### config.mk
export PLATFORM = ihp-sg13g2
export DESIGN_NAME = fifo_wr_arbiter
export DESIGN_NICKNAME = d
export VERILOG_FILES = /design/src/rtl/fifo_arb_pkg.sv /design/src/rtl/fifo_wr_arbiter_chk.sv /design/src/rtl/fifo_wr_arbiter_rr_pick.sv /design/src/rtl/fifo_wr_arbiter.sv
export SDC_FILE = /design/constraint.sdc
export NUM_CORES = 1
export LEC_CHECK = 0
export BUFFER_PORTS_ARGS = -buffer_cell sg13g2_buf_2
export CAP_MARGIN = 20
export CORE_AREA = 17 17 80 83
export CTS_CLUSTER_DIAMETER = 40
export DETAILED_ROUTE_END_ITERATION = 6
export DIE_AREA = 0 0 97 100
export HOLD_SLACK_MARGIN = 0.06
export PLACE_DENSITY = 0.88
export RECOVER_POWER = 25
export SYNTH_ARGS = -nofsm -noshare
export SYNTH_HDL_FRONTEND = slang
export SYNTH_SLANG_ARGS = --single-unit
### constraint.sdc
create_clock -name clk -period 1.3 [get_ports clk]
set_input_delay 0.065 -clock clk [delete_from_list [all_inputs] [get_ports clk]]
set_output_delay 0.065 -clock clk [all_outputs]
set_load 0.01 [all_outputs]
### src/rtl/fifo_arb_pkg.sv
// Shared types and index helpers for the FIFO write-port arbiter.
// The owner index width is derived per module as ID_W = $clog2(NUM_REQ).
package fifo_arb_pkg;

  typedef enum logic {
    IDLE  = 1'b0,
    GRANT = 1'b1
  } arb_state_t;

  // Requester index 'offs' positions after 'base', wrapping modulo n.
  function automatic int unsigned wrap_idx(int unsigned base, int unsigned offs, int unsigned n);
    return (base + offs) % n;
  endfunction

endpackage

### src/rtl/fifo_wr_arbiter_chk.sv
// Run-time invariants of the FIFO write-port arbiter, kept apart from the datapath.
module fifo_wr_arbiter_chk #(
  parameter  int NUM_REQ   = 4,
  parameter  int MAX_BURST = 4,
  localparam int CNT_W     = $clog2(MAX_BURST + 1)
) (
  input logic               clk,
  input logic               rst,
  input logic [NUM_REQ-1:0] req_valid,
  input logic [NUM_REQ-1:0] req_ready,
  input logic               fifo_full,
  input logic               fifo_wr_en,
  input logic               grant_active,
  input logic [CNT_W-1:0]   burst_cnt
);

  a_no_write_when_full : assert property (@(posedge clk) disable iff (rst)
    fifo_wr_en |-> !fifo_full);

  a_ready_onehot0 : assert property (@(posedge clk) disable iff (rst)
    $onehot0(req_ready));

  a_write_is_handshake : assert property (@(posedge clk) disable iff (rst)
    fifo_wr_en == (|(req_ready & req_valid)));

  a_no_ready_without_grant : assert property (@(posedge clk) disable iff (rst)
    !grant_active |-> (req_ready == {NUM_REQ{1'b0}}));

  a_burst_bounded : assert property (@(posedge clk) disable iff (rst)
    burst_cnt <= CNT_W'(MAX_BURST - 1));

endmodule

### src/rtl/fifo_wr_arbiter_rr_pick.sv
// Combinational round-robin picker: first set bit of req_i scanning ptr_i+1, ptr_i+2, ...
// with wrap-around; ptr_i itself is the last candidate examined.
module rr_pick
  import fifo_arb_pkg::*;
#(
  parameter  int NUM_REQ = 4,
  localparam int ID_W    = $clog2(NUM_REQ)
) (
  input  logic [NUM_REQ-1:0] req_i,
  input  logic [ID_W-1:0]    ptr_i,
  output logic               found_o,
  output logic [ID_W-1:0]    idx_o
);

  logic [ID_W-1:0] cand_s;

  // Walk from the farthest candidate to the nearest so the nearest valid one wins.
  always_comb begin
    found_o = 1'b0;
    idx_o   = {ID_W{1'b0}};
    cand_s  = {ID_W{1'b0}};
    for (int k = NUM_REQ; k >= 1; k--) begin
      cand_s  = ID_W'(wrap_idx(32'(ptr_i), k, NUM_REQ));
      found_o = found_o | req_i[cand_s];
      idx_o   = req_i[cand_s] ? cand_s : idx_o;
    end
  end

endmodule

### src/rtl/fifo_wr_arbiter.sv
// Round-robin, burst-limited sharing of one FIFO write port among NUM_REQ producers.
// Grant state is registered; the write path is combinational from that state and the inputs.
module fifo_wr_arbiter
  import fifo_arb_pkg::*;
#(
  parameter  int NUM_REQ    = 4,
  parameter  int DATA_WIDTH = 8,
  parameter  int MAX_BURST  = 4,
  localparam int ID_W       = $clog2(NUM_REQ)
) (
  input  logic                          clk,
  input  logic                          rst,
  input  logic [NUM_REQ-1:0]            req_valid,
  input  logic [NUM_REQ*DATA_WIDTH-1:0] req_data,
  output logic [NUM_REQ-1:0]            req_ready,
  input  logic                          fifo_full,
  output logic                          fifo_wr_en,
  output logic [DATA_WIDTH-1:0]         fifo_data_in,
  output logic                          grant_active,
  output logic [ID_W-1:0]               grant_id
);

  localparam int                CNT_W      = $clog2(MAX_BURST + 1);
  localparam logic [CNT_W-1:0]  BURST_LAST = CNT_W'(MAX_BURST - 1);
  localparam logic [ID_W-1:0]   PTR_RST    = ID_W'(NUM_REQ - 1);

  arb_state_t         state_q, state_d;
  logic [ID_W-1:0]    grant_id_q, grant_id_d;
  logic [CNT_W-1:0]   burst_cnt_q, burst_cnt_d;
  logic [ID_W-1:0]    rr_ptr_q, rr_ptr_d;

  logic               gnt_s;
  logic               owner_valid_s;
  logic [NUM_REQ-1:0] owner_mask_s;
  logic               wr_s;
  logic               burst_end_s;
  logic               release_s;
  logic [NUM_REQ-1:0] pick_req_s;
  logic [ID_W-1:0]    pick_ptr_s;
  logic               pick_found_s;
  logic [ID_W-1:0]    pick_idx_s;
  logic [DATA_WIDTH-1:0] data_sel_s;

  assign gnt_s         = (state_q == GRANT);
  assign owner_valid_s = req_valid[grant_id_q];
  assign owner_mask_s  = {{(NUM_REQ-1){1'b0}}, 1'b1} << grant_id_q;
  assign wr_s          = gnt_s & owner_valid_s & ~fifo_full;
  assign burst_end_s   = wr_s & (burst_cnt_q == BURST_LAST);
  assign release_s     = gnt_s & (~owner_valid_s | burst_end_s);

  // On release the outgoing owner is masked so it cannot win its own hand-over.
  assign pick_req_s = gnt_s ? (req_valid & ~owner_mask_s) : req_valid;
  assign pick_ptr_s = gnt_s ? grant_id_q : rr_ptr_q;

  rr_pick #(
    .NUM_REQ (NUM_REQ)
  ) u_pick (
    .req_i   (pick_req_s),
    .ptr_i   (pick_ptr_s),
    .found_o (pick_found_s),
    .idx_o   (pick_idx_s)
  );

  // Next-state: grant hand-over, burst counting and pointer update.
  always_comb begin
    state_d     = state_q;
    grant_id_d  = grant_id_q;
    burst_cnt_d = burst_cnt_q;
    rr_ptr_d    = rr_ptr_q;
    case (state_q)
      IDLE: begin
        if (pick_found_s) begin
          state_d     = GRANT;
          grant_id_d  = pick_idx_s;
          burst_cnt_d = {CNT_W{1'b0}};
        end else begin
          state_d = IDLE;
        end
      end
      GRANT: begin
        if (release_s) begin
          rr_ptr_d    = grant_id_q;
          burst_cnt_d = {CNT_W{1'b0}};
          if (pick_found_s) begin
            grant_id_d = pick_idx_s;
          end else begin
            state_d = IDLE;
          end
        end else if (wr_s) begin
          burst_cnt_d = burst_cnt_q + CNT_W'(1);
        end else begin
          burst_cnt_d = burst_cnt_q;
        end
      end
      default: begin
        state_d     = IDLE;
        grant_id_d  = {ID_W{1'b0}};
        burst_cnt_d = {CNT_W{1'b0}};
        rr_ptr_d    = PTR_RST;
      end
    endcase
  end

  // Arbiter state registers.
  always_ff @(posedge clk or posedge rst) begin
    if (rst) begin
      state_q     <= IDLE;
      grant_id_q  <= {ID_W{1'b0}};
      burst_cnt_q <= {CNT_W{1'b0}};
      rr_ptr_q    <= PTR_RST;
    end else begin
      state_q     <= state_d;
      grant_id_q  <= grant_id_d;
      burst_cnt_q <= burst_cnt_d;
      rr_ptr_q    <= rr_ptr_d;
    end
  end

  // Owner payload select; forced to zero whenever no write is issued.
  always_comb begin
    data_sel_s = {DATA_WIDTH{1'b0}};
    for (int i = 0; i < NUM_REQ; i++) begin
      data_sel_s = (grant_id_q == ID_W'(i)) ? req_data[i*DATA_WIDTH +: DATA_WIDTH] : data_sel_s;
    end
  end

  assign fifo_wr_en   = wr_s;
  assign fifo_data_in = wr_s ? data_sel_s : {DATA_WIDTH{1'b0}};
  assign req_ready    = (gnt_s & ~fifo_full) ? owner_mask_s : {NUM_REQ{1'b0}};
  assign grant_active = gnt_s;
  assign grant_id     = grant_id_q;

  fifo_wr_arbiter_chk #(
    .NUM_REQ   (NUM_REQ),
    .MAX_BURST (MAX_BURST)
  ) u_chk (
    .clk          (clk),
    .rst          (rst),
    .req_valid    (req_valid),
    .req_ready    (req_ready),
    .fifo_full    (fifo_full),
    .fifo_wr_en   (fifo_wr_en),
    .grant_active (grant_active),
    .burst_cnt    (burst_cnt_q)
  );

endmodule

Yosys cells after proc, flatten, opt, wreduce, memory -nomap -nowiden
Cells that the tools add are included.
{"block": "classes", "addsub": 5, "n_lt_le_gt_ge": 5, "n_eq_ne": 7, "n_shift": 1, "n_mux": 32, "n_bitwise": 14, "n_reduce_logical": 3}
{"cell": "8-bit 2-to-1 mux", "n": 5}
{"cell": "2-bit by 3-bit < comparator with 1-bit output (second input constant)", "n": 5}
{"cell": "2-bit 2-to-1 mux", "n": 7}
{"cell": "1-bit binary-select mux with 2-bit select", "n": 5}
{"cell": "3-bit 2-to-1 mux", "n": 3}
{"cell": "4-bit 2-to-1 mux", "n": 2}
{"cell": "1-bit 2-to-1 mux", "n": 7}
{"cell": "3-bit one-hot mux with 2 select lines", "n": 1}
{"cell": "1-bit bitwise AND", "n": 5}
{"cell": "2-bit by 1-bit adder with 2-bit output (second input constant)", "n": 2}
{"cell": "2-bit adder (second input constant)", "n": 2}
{"cell": "4-bit bitwise AND", "n": 1}
{"cell": "2-bit == test (second input constant)", "n": 2}
{"cell": "4-bit NOT", "n": 1}
{"cell": "1-bit bitwise OR", "n": 4}
{"cell": "2-bit one-hot mux with 2 select lines", "n": 1}
{"cell": "2-bit AND reduction", "n": 2}
{"cell": "1-bit by 2-bit left shift with 4-bit output (first input constant)", "n": 1}
{"cell": "3-bit by 1-bit adder with 3-bit output (second input constant)", "n": 1}
{"cell": "3-bit by 2-bit == test with 1-bit output (second input constant)", "n": 1}
{"cell": "3-bit by 1-bit != test with 1-bit output (second input constant)", "n": 1}
{"cell": "1-bit NOT", "n": 3}
{"cell": "2-bit by 1-bit == test with 1-bit output (second input constant)", "n": 1}
{"cell": "2-bit logical NOT", "n": 1}
{"cell": "other kinds (3)", "n": 3}
{"block": "word_totals", "regBits": 8, "out_inout_bits": 16}

Logic depth before layout (Yosys ltp)
Gate-level depths: netlist of the first run.
{"block": "depth", "depth_word": 13, "mapped_depth": 7, "ltp_nobuf": 6}

Hierarchy
From an unflattened synthesis of the first run, not the netlist that was laid out.
{"block": "unflattened", "hier_cells": 92, "area_unflattened_um2": 1453.3}
{"mod": "fifo_wr_arbiter", "n_inst": 1, "cells_each": 77, "area_per_inst_um2": 1311.8}
{"mod": "rr_pick", "n_inst": 1, "cells_each": 15, "area_per_inst_um2": 141.5}

Worst setup path after synthesis of the first run
OpenSTA, ideal clock, no wires.
{"block": "synth_path", "path_kind": "reg-to-reg", "start": "reg grant_id_q[0], in the netlist grant_id[0]", "end": "reg grant_id_q[1], in the netlist grant_id[1]", "setup_ns": 0.122, "t_arrival_ns": 1.105, "required_time_ns": 1.178, "setup_slack_ns": 0.073, "path_stages_with_launch": 8, "n_path_buf": 1, "path_cell_list": "dfrbpq_1 -> buf_16 -> mux2_2 -> mux2_2 -> nand2_1 -> or2_2 -> and2_1 -> mux2_1"}
{"block": "synth_via", "elab_chain_cells": 13}
{"item": "start, declared", "line_no": "fifo_wr_arbiter.sv:28", "source": "logic [ID_W-1:0] grant_id_q, grant_id_d;"}
{"item": "start signal, assigned", "line_no": "fifo_wr_arbiter.sv:108", "source": "grant_id_q <= {ID_W{1'b0}};"}
{"item": "start signal, assigned", "line_no": "fifo_wr_arbiter.sv:113", "source": "grant_id_q <= grant_id_d;"}
{"item": "branches (longest 13 deep; another with 2-bit by 1-bit adder with 2-bit output)"}
Several ways; the timed one is not identified. The select of a mux whose other input is x is not followed.
A chain may end at the register's enable or synchronous reset.

Worst setup path after layout of the first run
{"block": "layout_path", "start": "reg grant_id_q[1], in the netlist grant_id[1]", "end": "out fifo_data_in[2]"}
{"block": "layout_via", "elab_chain_cells": 6}
{"item": "2-bit logical NOT", "line_no": "fifo_wr_arbiter.sv:123", "source": "data_sel_s = (grant_id_q == ID_W'(i)) ? req_data[i*DATA_WIDTH +: DATA_WIDTH] : data_sel_s;"}
{"item": "8-bit 2-to-1 mux (4 in series)", "line_no": "fifo_wr_arbiter.sv:123"}
{"item": "8-bit 2-to-1 mux (*)", "line_no": "fifo_wr_arbiter.sv:128", "source": "assign fifo_data_in = wr_s ? data_sel_s : {DATA_WIDTH{1'b0}};"}
{"item": "end, declared", "line_no": "fifo_wr_arbiter.sv:18", "source": "output logic [DATA_WIDTH-1:0] fifo_data_in,"}
Every way passes the cells marked *; elsewhere a longest branch is shown, timed or not. The select of a mux whose other input is x is not followed.

==> reports/metrics.csv, run 1 <==
metric,value,unit
status,"complete, no violations",
"Clk Latency, worst-skew pair",0.15,ns
vias in the first global route,1020,
GRT overflow,0,
worst r2r src,grant_active,
Die ar.,0.009700,sq mm
Worst VDD drop,8.104,mV
initial core utilization,43.75,%
Crit Path Max Fanout,8,
Lkg Pwr,109.5,nW
maxcap violations,0,
CP arrival,1.15,ns
fill cell count,239,
synth warn,1,
hold_buf cts,0,
Worst Reg2Reg Path Length in Cells,8,
Design Power,1.959,mW
worst hold path class,in2reg,
Total Routing Usage GR,6.630,%
crit share post-route,93.22,%
Inserted Clock Buffers,3,
CP startpoint kind,flop,
Slew Limit Fails,0,
die width,97,um
routability cong.,0.5097,
P per Cell Area,907.3,mW/mm^2
Layout Skew,0.002445,ns
f_max,0.8252,GHz
1st-pass router iterations,4,
Crit Path Category,reg2out,
H-Tree Depth,1,
synthesized cell area,0.001651,sq mm
final setup violation count,0,
largest net degree at the start of global routing,9,
"most used cell, CP",buf_2,
Synth Instances,107,
share of cells above drive strength 1,43.53,%
Post-Syn Nets,146,
routed via count,1037,
DP Area,0.002085,sq mm
syn avg cell area,15.43,sq um
DRT antenna net count,0,
Wirelength per Cell,26.84,um
Worst R2R End,burst_cnt_q[1],
Antenna diodes,0,
critical-path cell list,buf_2 > buf_2 > mux4_1 > and2_1 > buf_2,
Vias/cell,6.100,
"commonest non-fill, non-tap cell in the layout",buf_2,
Port-buffer cells,54,
measured slew at the worst slew-check pin,0.2279,ns
row cnt,16,
Clock Path Buffers,2,
CP required,1.24,ns
Placeable Area,0.003774,sq mm
R2R setup slack,0.09,ns
post-synthesis cell type count,24,
die height,100,um
Buf/Inv on CP,3,
# IOs,55,
CP endpoint kind,output port,
Yosys reg bits,8,
initial drt markers,63,
Clock Sinks,8,
dpl hpwl,3913,um
Final Hold Viols,0,
Slew HR,90.91,%
Worst-path clk slew,0.05,ns
DRC Markers,0,
CTS tree,built,
critical path's slowest cell,dfrbpq_1,
root buffer cell,buf_2,
area grow syn2layout,30.77,%
fin nets,211,
initial antenna violation count,0,
"CP delay by family, top",buffers and inverters,
CP peak stage delay,0.25,ns
# Taps,0,
first-pass GRT wire length,6904,um
pins over their fanout limit,0,
post-route cell area,0.002159,sq mm
Worst Setup SP,grant_id[1],
most frequent cells in the layout,"buf_2 (62), and2_1 (12), o21ai_1 (9), nor2_1 (8), mux4_1 (8)",
DRT Wirelength,4563,um
Final min period,1.212,ns
crit path capture,fifo_data_in[2],
register area share after synthesis,23.74,%
WP depth,5,
[area by class of cell]
cell class              instances  area [sq um]  share of cell area [%]
inverters                       7         38.10                   1.765
repair buffers                 65         586.1                   27.14
clock buffers                   3         27.22                   1.261
flip-flops and latches          8         393.7                   18.24
multi-input cells              87          1114                   51.60
[timing repair]
action,CTS,global route
pin swaps,0,1
setup buffers,0,3
resized for setup,3,6
setup endpoints to repair,8,13
[metrics by stage]
stage               utilization, %  setup TNS (ns)  setup slack [ns]  hold WS, ns  std cells
floorplan                        -               0           0.07269       0.1813        107
global placement             55.24               0           0.08138       0.2806        164
detailed placement           55.24               0           0.06059       0.2863        164
CTS                          56.15               0          0.009794       0.1768        167
global route                 57.21      -0.0006227        -0.0006227       0.1831        170
finish                       57.21               0           0.08810       0.1821        170
[worst register-to-register path, delay by kind of cell (launching register included)]
kind / cells / stage delay (ns)
muxes: 1 / 0.12
and+or+nand+nor: 2 / 0.22
AOI/OAI and AO/OA: 3 / 0.31
DFF: 1 / 0.21
buffers and inverters: 2 / 0.24
[logic make-up (layout without fill, tap and decap cells)]
family,after synthesis,after routing,synth area share (%)
multiplexers,17,17,28.68
buffers and inverters,12,75,9.232
flip-flops,8,8,23.74
AO/OA/AOI/OAI,20,20,11.86
AND/OR/NAND/NOR,50,50,26.49
[per-layer routing]
layer / vias up / wire length (um) / global-route usage (%)
Metal4: 0 / 200 / 0
Metal3: 48 / 1914 / 9.457
Metal2: 468 / 2448 / 18.43
Metal5: - / 0 / 0
Metal1: 521 / - / -
[worst min-delay path by stage]
stage / cells after the start / end / from / slack, ns
floorplan: 1 / fifo_wr_en / fifo_full / 0.18
global placement: 1 / burst_cnt_q[2] / burst_cnt_q[2] / 0.28
detailed placement: 1 / burst_cnt_q[2] / burst_cnt_q[2] / 0.29
CTS: 3 / burst_cnt_q[0] / fifo_full / 0.18
global route: 3 / burst_cnt_q[0] / fifo_full / 0.18
finish: 3 / burst_cnt_q[0] / fifo_full / 0.18
[power by group]
group	internal [mW]	switching [mW]
clock network	0.0455	0.0482
registers	0.477	0.0662
logic	0.738	0.584
[registers in the layout, summed over array words and instances (netlist names)]
| register | count |
|---|---|
| grant_id | 2 |
| rr_ptr_q | 2 |
| burst_cnt_q | 3 |
| grant_active | 1 |
[synthesized netlist by cell type, drive strengths merged]
cell type | number | area, sq um
nor2b | 6 | 54.43
or3 | 1 | 12.70
o21ai | 9 | 81.65
mux4 | 8 | 304.8
a21oi | 5 | 45.36
a221oi | 1 | 14.52
or2 | 5 | 52.62
nand3 | 3 | 27.22
nor3 | 5 | 45.36
dfrbpq | 8 | 391.9
nand2 | 8 | 58.06
a22oi | 5 | 54.24
nor2 | 9 | 68.95
mux2 | 9 | 168.7
inv | 7 | 38.10
nand2b | 1 | 9.072
and2 | 12 | 108.9
buf | 5 | 114.3
No activity file was read; power rests on OpenSTA's default activity.
==> inputs of run 2 (changes only) <==
Settings changed: CORE_AREA 17 17 80 83 to default, CORE_MARGIN from default to 17, CORE_UTILIZATION from default to 30, DIE_AREA 0 0 97 100 to default, PLACE_DENSITY 0.88 to 0.69.
==> reports/metrics.csv, run 2 (synthesized netlist as in run 1, its figures left out) <==
metric,value,unit
fill cell count,334,
P per Cell Area,906.0,mW/mm^2
DRT antenna net count,0,
most frequent cells in the layout,"buf_2 (58), and2_1 (12), o21ai_1 (9), buf_1 (9)",
1st-pass router iterations,4,
post-route cell area,0.002208,sq mm
Min-Delay Path Depth,3,
H-Tree Depth,1,
Lkg Pwr,204.9,nW
Final Hold Viols,0,
row cnt,19,
worst hold path class,in2reg,
Total Routing Usage GR,4.886,%
Worst VDD drop,7.487,mV
Worst Reg2Reg Path Length in Cells,7,
status,"complete, no violations",
fin nets,214,
initial drt markers,51,
# Taps,0,
Routed Metal3 length,1995,um
Worst Hold Launch,fifo_full,
Final Instance Count excl. Fillers,173,
DRC Markers,0,
Largest register FFs,3,
Worst-path clk slew,0.04,ns
Fin Hold WS,0.1756,ns
RSZ-0062 raised after global routing,no,
Slew HR,91.02,%
Slew Limit Fails,0,
area grow syn2layout,33.74,%
# IOs,55,
Wirelength per Cell,23.71,um
"commonest non-fill, non-tap cell in the layout",buf_2,
CP endpoint kind,output port,
"Clk Latency, worst-skew pair",0.16,ns
DRT Wirelength,4102,um
CP peak stage delay,0.21,ns
share of cells above drive strength 1,42.77,%
die height,108.2,um
Top reg by flops,burst_cnt_q,
initial antenna violation count,0,
dpl hpwl,3561,um
largest net degree at the start of global routing,9,
critical path's slowest cell,dfrbpq_2,
Antenna diodes,0,
worst r2r src,grant_id[0],
Clock Sinks,8,
Port-buffer cells,54,
Final min period,1.215,ns
Setup TNS,0,ns
pins over their fanout limit,0,
CP required,1.24,ns
R2R setup slack,0.09,ns
first-pass GRT wire length,6523,um
Inserted Clock Buffers,3,
Die ar.,0.01170,sq mm
routed via count,944,
Worst R2R End,burst_cnt_q[1],
worst min-delay path endpoint,burst_cnt_q[0],
measured slew at the worst slew-check pin,0.2251,ns
routability cong.,0.5831,
DP Area,0.002087,sq mm
final setup violation count,0,
die width,108.2,um
vias in the first global route,971,
GRT overflow,0,
DRT Metal2 WL,2080,um
utilization after layout,41.86,%
maxcap violations,0,
crit share post-route,93.49,%
critical-path cell list,mux2_1 > mux2_2 > nand2_2 > nor2_2 > buf_8 > and2_1 > buf_2,
Crit Path Max Fanout,8,
placed instance count,164,
f_max,0.8228,GHz
Vias/cell,5.457,
Layout Skew,0.003670,ns
CP startpoint kind,flop,
initial core utilization,31.30,%
CP arrival,1.15,ns
Crit Path Category,reg2out,
Metal4 WL post-DR,27,um
Clock Path Buffers,2,
root buffer cell,buf_4,
Placeable Area,0.005274,sq mm
CTS tree,built,
run 2: worst max-delay path by stage:
stage	depth (start not counted)	end	slack, ns	startpoint
after floorplan	7	grant_id[1]	0.07	grant_id[0]
after global placement	6	grant_id[1]	0.09	grant_active
after detailed placement	6	grant_id[1]	0.04	grant_active
after CTS	6	grant_id[1]	0.03	grant_active
after global routing	7	fifo_data_in[3]	0.002	grant_id[0]
final	7	fifo_data_in[3]	0.08	grant_id[0]
run 2: what timing repair did:
action	CTS	global route
hold buffers	0	0
resized for setup	5	5
endpoints found under the hold margin	0	0
setup endpoints to repair	8	12
setup buffers	0	6
pin swaps	0	3
run 2: cell type report:
type / instances / area, sq um / area share [%]
clock buffers: 3 / 43.55 / 1.972
inverters: 7 / 38.10 / 1.726
repair buffers: 68 / 615.1 / 27.86
flip-flops and latches: 8 / 393.7 / 17.83
multi-input cells: 87 / 1118 / 50.62
run 2: critical path: cells and delay by family, from the launching register on:
| family | cells | cell delay [ns] |
|---|---|---|
| simple gates | 3 | 0.28 |
| mux | 2 | 0.31 |
| buf+inv | 2 | 0.19 |
| flops | 1 | 0.21 |
run 2: where the power goes:
part           switching, mW  internal, mW
clock network         0.0542        0.0843
registers             0.0675         0.478
logic                  0.558         0.758
run 2: routing by layer:
metal	GRT usage (%)	up-vias	share of wire [%]
Metal5	0	-	0
Metal1	-	527	-
Metal3	8.149	12	49
Metal2	11.87	405	51
Metal4	0	0	0.66
run 2: metrics by stage:
stage / power (mW) / setup WS (ns)
finish: 2.001 / 0.08466
global route: 2.148 / 0.001695
CTS: 1.956 / 0.03114
detailed placement: 1.795 / 0.03689
global placement: 1.788 / 0.09030
floorplan: 1.584 / 0.07269
==> inputs of run 3 (changes only) <==
--- a/config.mk
+++ b/config.mk
@@ -13,3 +13,2 @@
 export DETAILED_ROUTE_END_ITERATION = 6
-export HOLD_SLACK_MARGIN = 0.06
 export PLACE_DENSITY = 0.69
==> constraint.sdc (replaced) <==
create_clock -name clk -period 1.3 [get_ports clk]
set_input_delay 0 -clock clk [delete_from_list [all_inputs] [get_ports clk]]
set_output_delay 0 -clock clk [all_outputs]
set_load 0.01 [all_outputs]
==> reports/metrics.csv, run 3 (synthesized netlist as in run 1, its figures left out) <==
metric,value,unit
status,"complete, no violations",
"commonest non-fill, non-tap cell in the layout",buf_2,
vias in the first global route,1009,
routed via count,995,
P per Cell Area,910.3,mW/mm^2
Inserted Clock Buffers,3,
1st-pass router iterations,4,
largest net degree at the start of global routing,9,
initial core utilization,31.30,%
die height,108.2,um
sequential cell area,393.7,sq um
placed instance count,166,
maxcap violations,0,
Placeable Area,0.005274,sq mm
DRT antenna net count,0,
Wirelength per Cell,24.95,um
initial antenna violation count,0,
Worst VDD drop,8.830,mV
Layout Skew,0.003339,ns
Metal4 WL post-DR,29,um
Worst Reg2Reg Path Length in Cells,7,
RSZ-0062 raised after global routing,no,
Worst R2R End,burst_cnt_q[1],
Setup WS pre-CTS,0.05364,ns
f_max,0.7924,GHz
Seq pwr share,26.9,%
# IOs,55,
final setup violation count,0,
DRT Metal2 WL,2297,um
hold_buf cts,0,
# Taps,0,
Vias/cell,5.686,
pins over their fanout limit,0,
Top reg by flops,burst_cnt_q,
Die ar.,0.01170,sq mm
crit share post-route,97.08,%
Fin Hold WS,0.1106,ns
critical path's slowest cell,dfrbpq_1,
initial drt markers,65,
Largest register FFs,3,
Slew HR,91.61,%
Worst-path clk slew,0.04,ns
fill cell count,340,
Psw,693.1,uW
Total Routing Usage GR,5.085,%
post-route cell area,0.002215,sq mm
dpl hpwl,3657,um
share of cells above drive strength 1,41.14,%
most frequent cells in the layout,"buf_2 (57), and2_1 (12), buf_1 (12), o21ai_1 (9)",
Setup WS post-layout,0.03797,ns
internal power,1.323,mW
CP endpoint kind,flop,
Clock Path Buffers,2,
area occupied by multi-input gates,0.001112,sq mm
clock network power share,6.8,%
Slew Limit Fails,0,
die width,108.2,um
measured slew at the worst slew-check pin,0.2105,ns
routability cong.,0.5808,
critical-path cell list,mux2_1 > a22oi_1 > and2_1 > o21ai_1 > buf_1 > o21ai_1 > mux2_1,
sw frac,34.37,%
CP arrival,1.31,ns
Crit Path Category,reg2reg,
worst min-delay path endpoint,burst_cnt_q[0],
worst hold path class,in2reg,
Setup TNS,0,ns
DP Area,0.002099,sq mm
Lkg Pwr,204.1,nW
root buffer cell,buf_4,
Final min period,1.262,ns
worst r2r src,rr_ptr_q[0],
GRT overflow,0,
first-pass GRT wire length,6710,um
CTS tree,built,
Min-Delay Path Depth,3,
Final Instance Count excl. Fillers,175,
Routed Metal3 length,2038,um
row cnt,19,
Antenna diodes,0,
Crit Path Max Fanout,5,
fin nets,216,
CP startpoint kind,flop,
Final Hold Viols,0,
Worst Hold Launch,fifo_full,
DRC Markers,0,
Port-buffer cells,54,
"Clk Latency, worst-skew pair",0.16,ns
H-Tree Depth,1,
area grow syn2layout,34.18,%
CP peak stage delay,0.22,ns
Comb pwr share,66.3,%
Clock Sinks,8,
R2R setup slack,0.04,ns
DRT Wirelength,4366,um
CP required,1.35,ns
## run 3: changes by cell type in the layout (fill, tap and decap cells not counted)
cell,before,now
nor2b_1,4,5
mux2_2,3,4
nor2b_2,2,1
nand2_2,1,0
nand2_1,7,8
mux2_1,6,5
buf_1,9,12
buf_2,58,57
## run 3: what timing repair did
item                                    in CTS  in global routing
gates resized for setup                      2                  7
endpoints found under the setup margin       8                 10
pin swaps                                    0                  2
setup buffers                                0                  6
## run 3: worst max-delay path by stage
stage                 start              end  slack, ns  depth (start not counted)
2_1_floorplan   grant_id[0]      grant_id[1]       0.07                          7
3_3_place_gp   grant_active      grant_id[0]        0.1                          6
3_5_place_dp   grant_active      grant_id[0]       0.05                          6
4_1_cts         grant_id[0]  fifo_data_in[3]       0.01                          8
5_1_grt         grant_id[0]  fifo_data_in[3]      0.002                          8
6_report        rr_ptr_q[0]   burst_cnt_q[1]       0.04                          7
## run 3: power by group through the flow
stage	clock network, mW	registers [mW]	logic (mW)
finish	0.138	0.543	1.34
detailed placement	0	0.541	1.27
floorplan	0	0.532	1.05
global placement	0	0.540	1.26
CTS	0.138	0.539	1.28
global route	0.151	0.553	1.46
## run 3: area by class of cell
type                       instances  area share (%)
clock buffer                       3           1.966
inverter                           7           1.720
multi-input combinational         87           50.20
sequential                         8           17.77
timing repair buffer              70           28.34
## run 3: metrics by stage
stage               util, %  power (mW)
finish                42.00       2.017
global route          42.00       2.165
CTS                   40.69       1.960
detailed placement    39.80       1.808
global placement      39.80       1.800
floorplan                 -       1.584
## run 3: layer usage
layer / global-route usage [%] / up-vias / part of all wire [%]
Metal5: 0 / - / 0
Metal4: 0 / 0 / 0.66
Metal3: 8.238 / 10 / 47
Metal2: 12.68 / 454 / 53
Metal1: - / 531 / -
## run 3: critical path: cells and delay by family, from the launching register on
family                 cells  cell delay [ns]
AOI/OAI and AO/OA          3             0.36
muxes                      2             0.32
DFF                        1             0.22
and+or+nand+nor            1             0.13
buffers and inverters      1             0.10
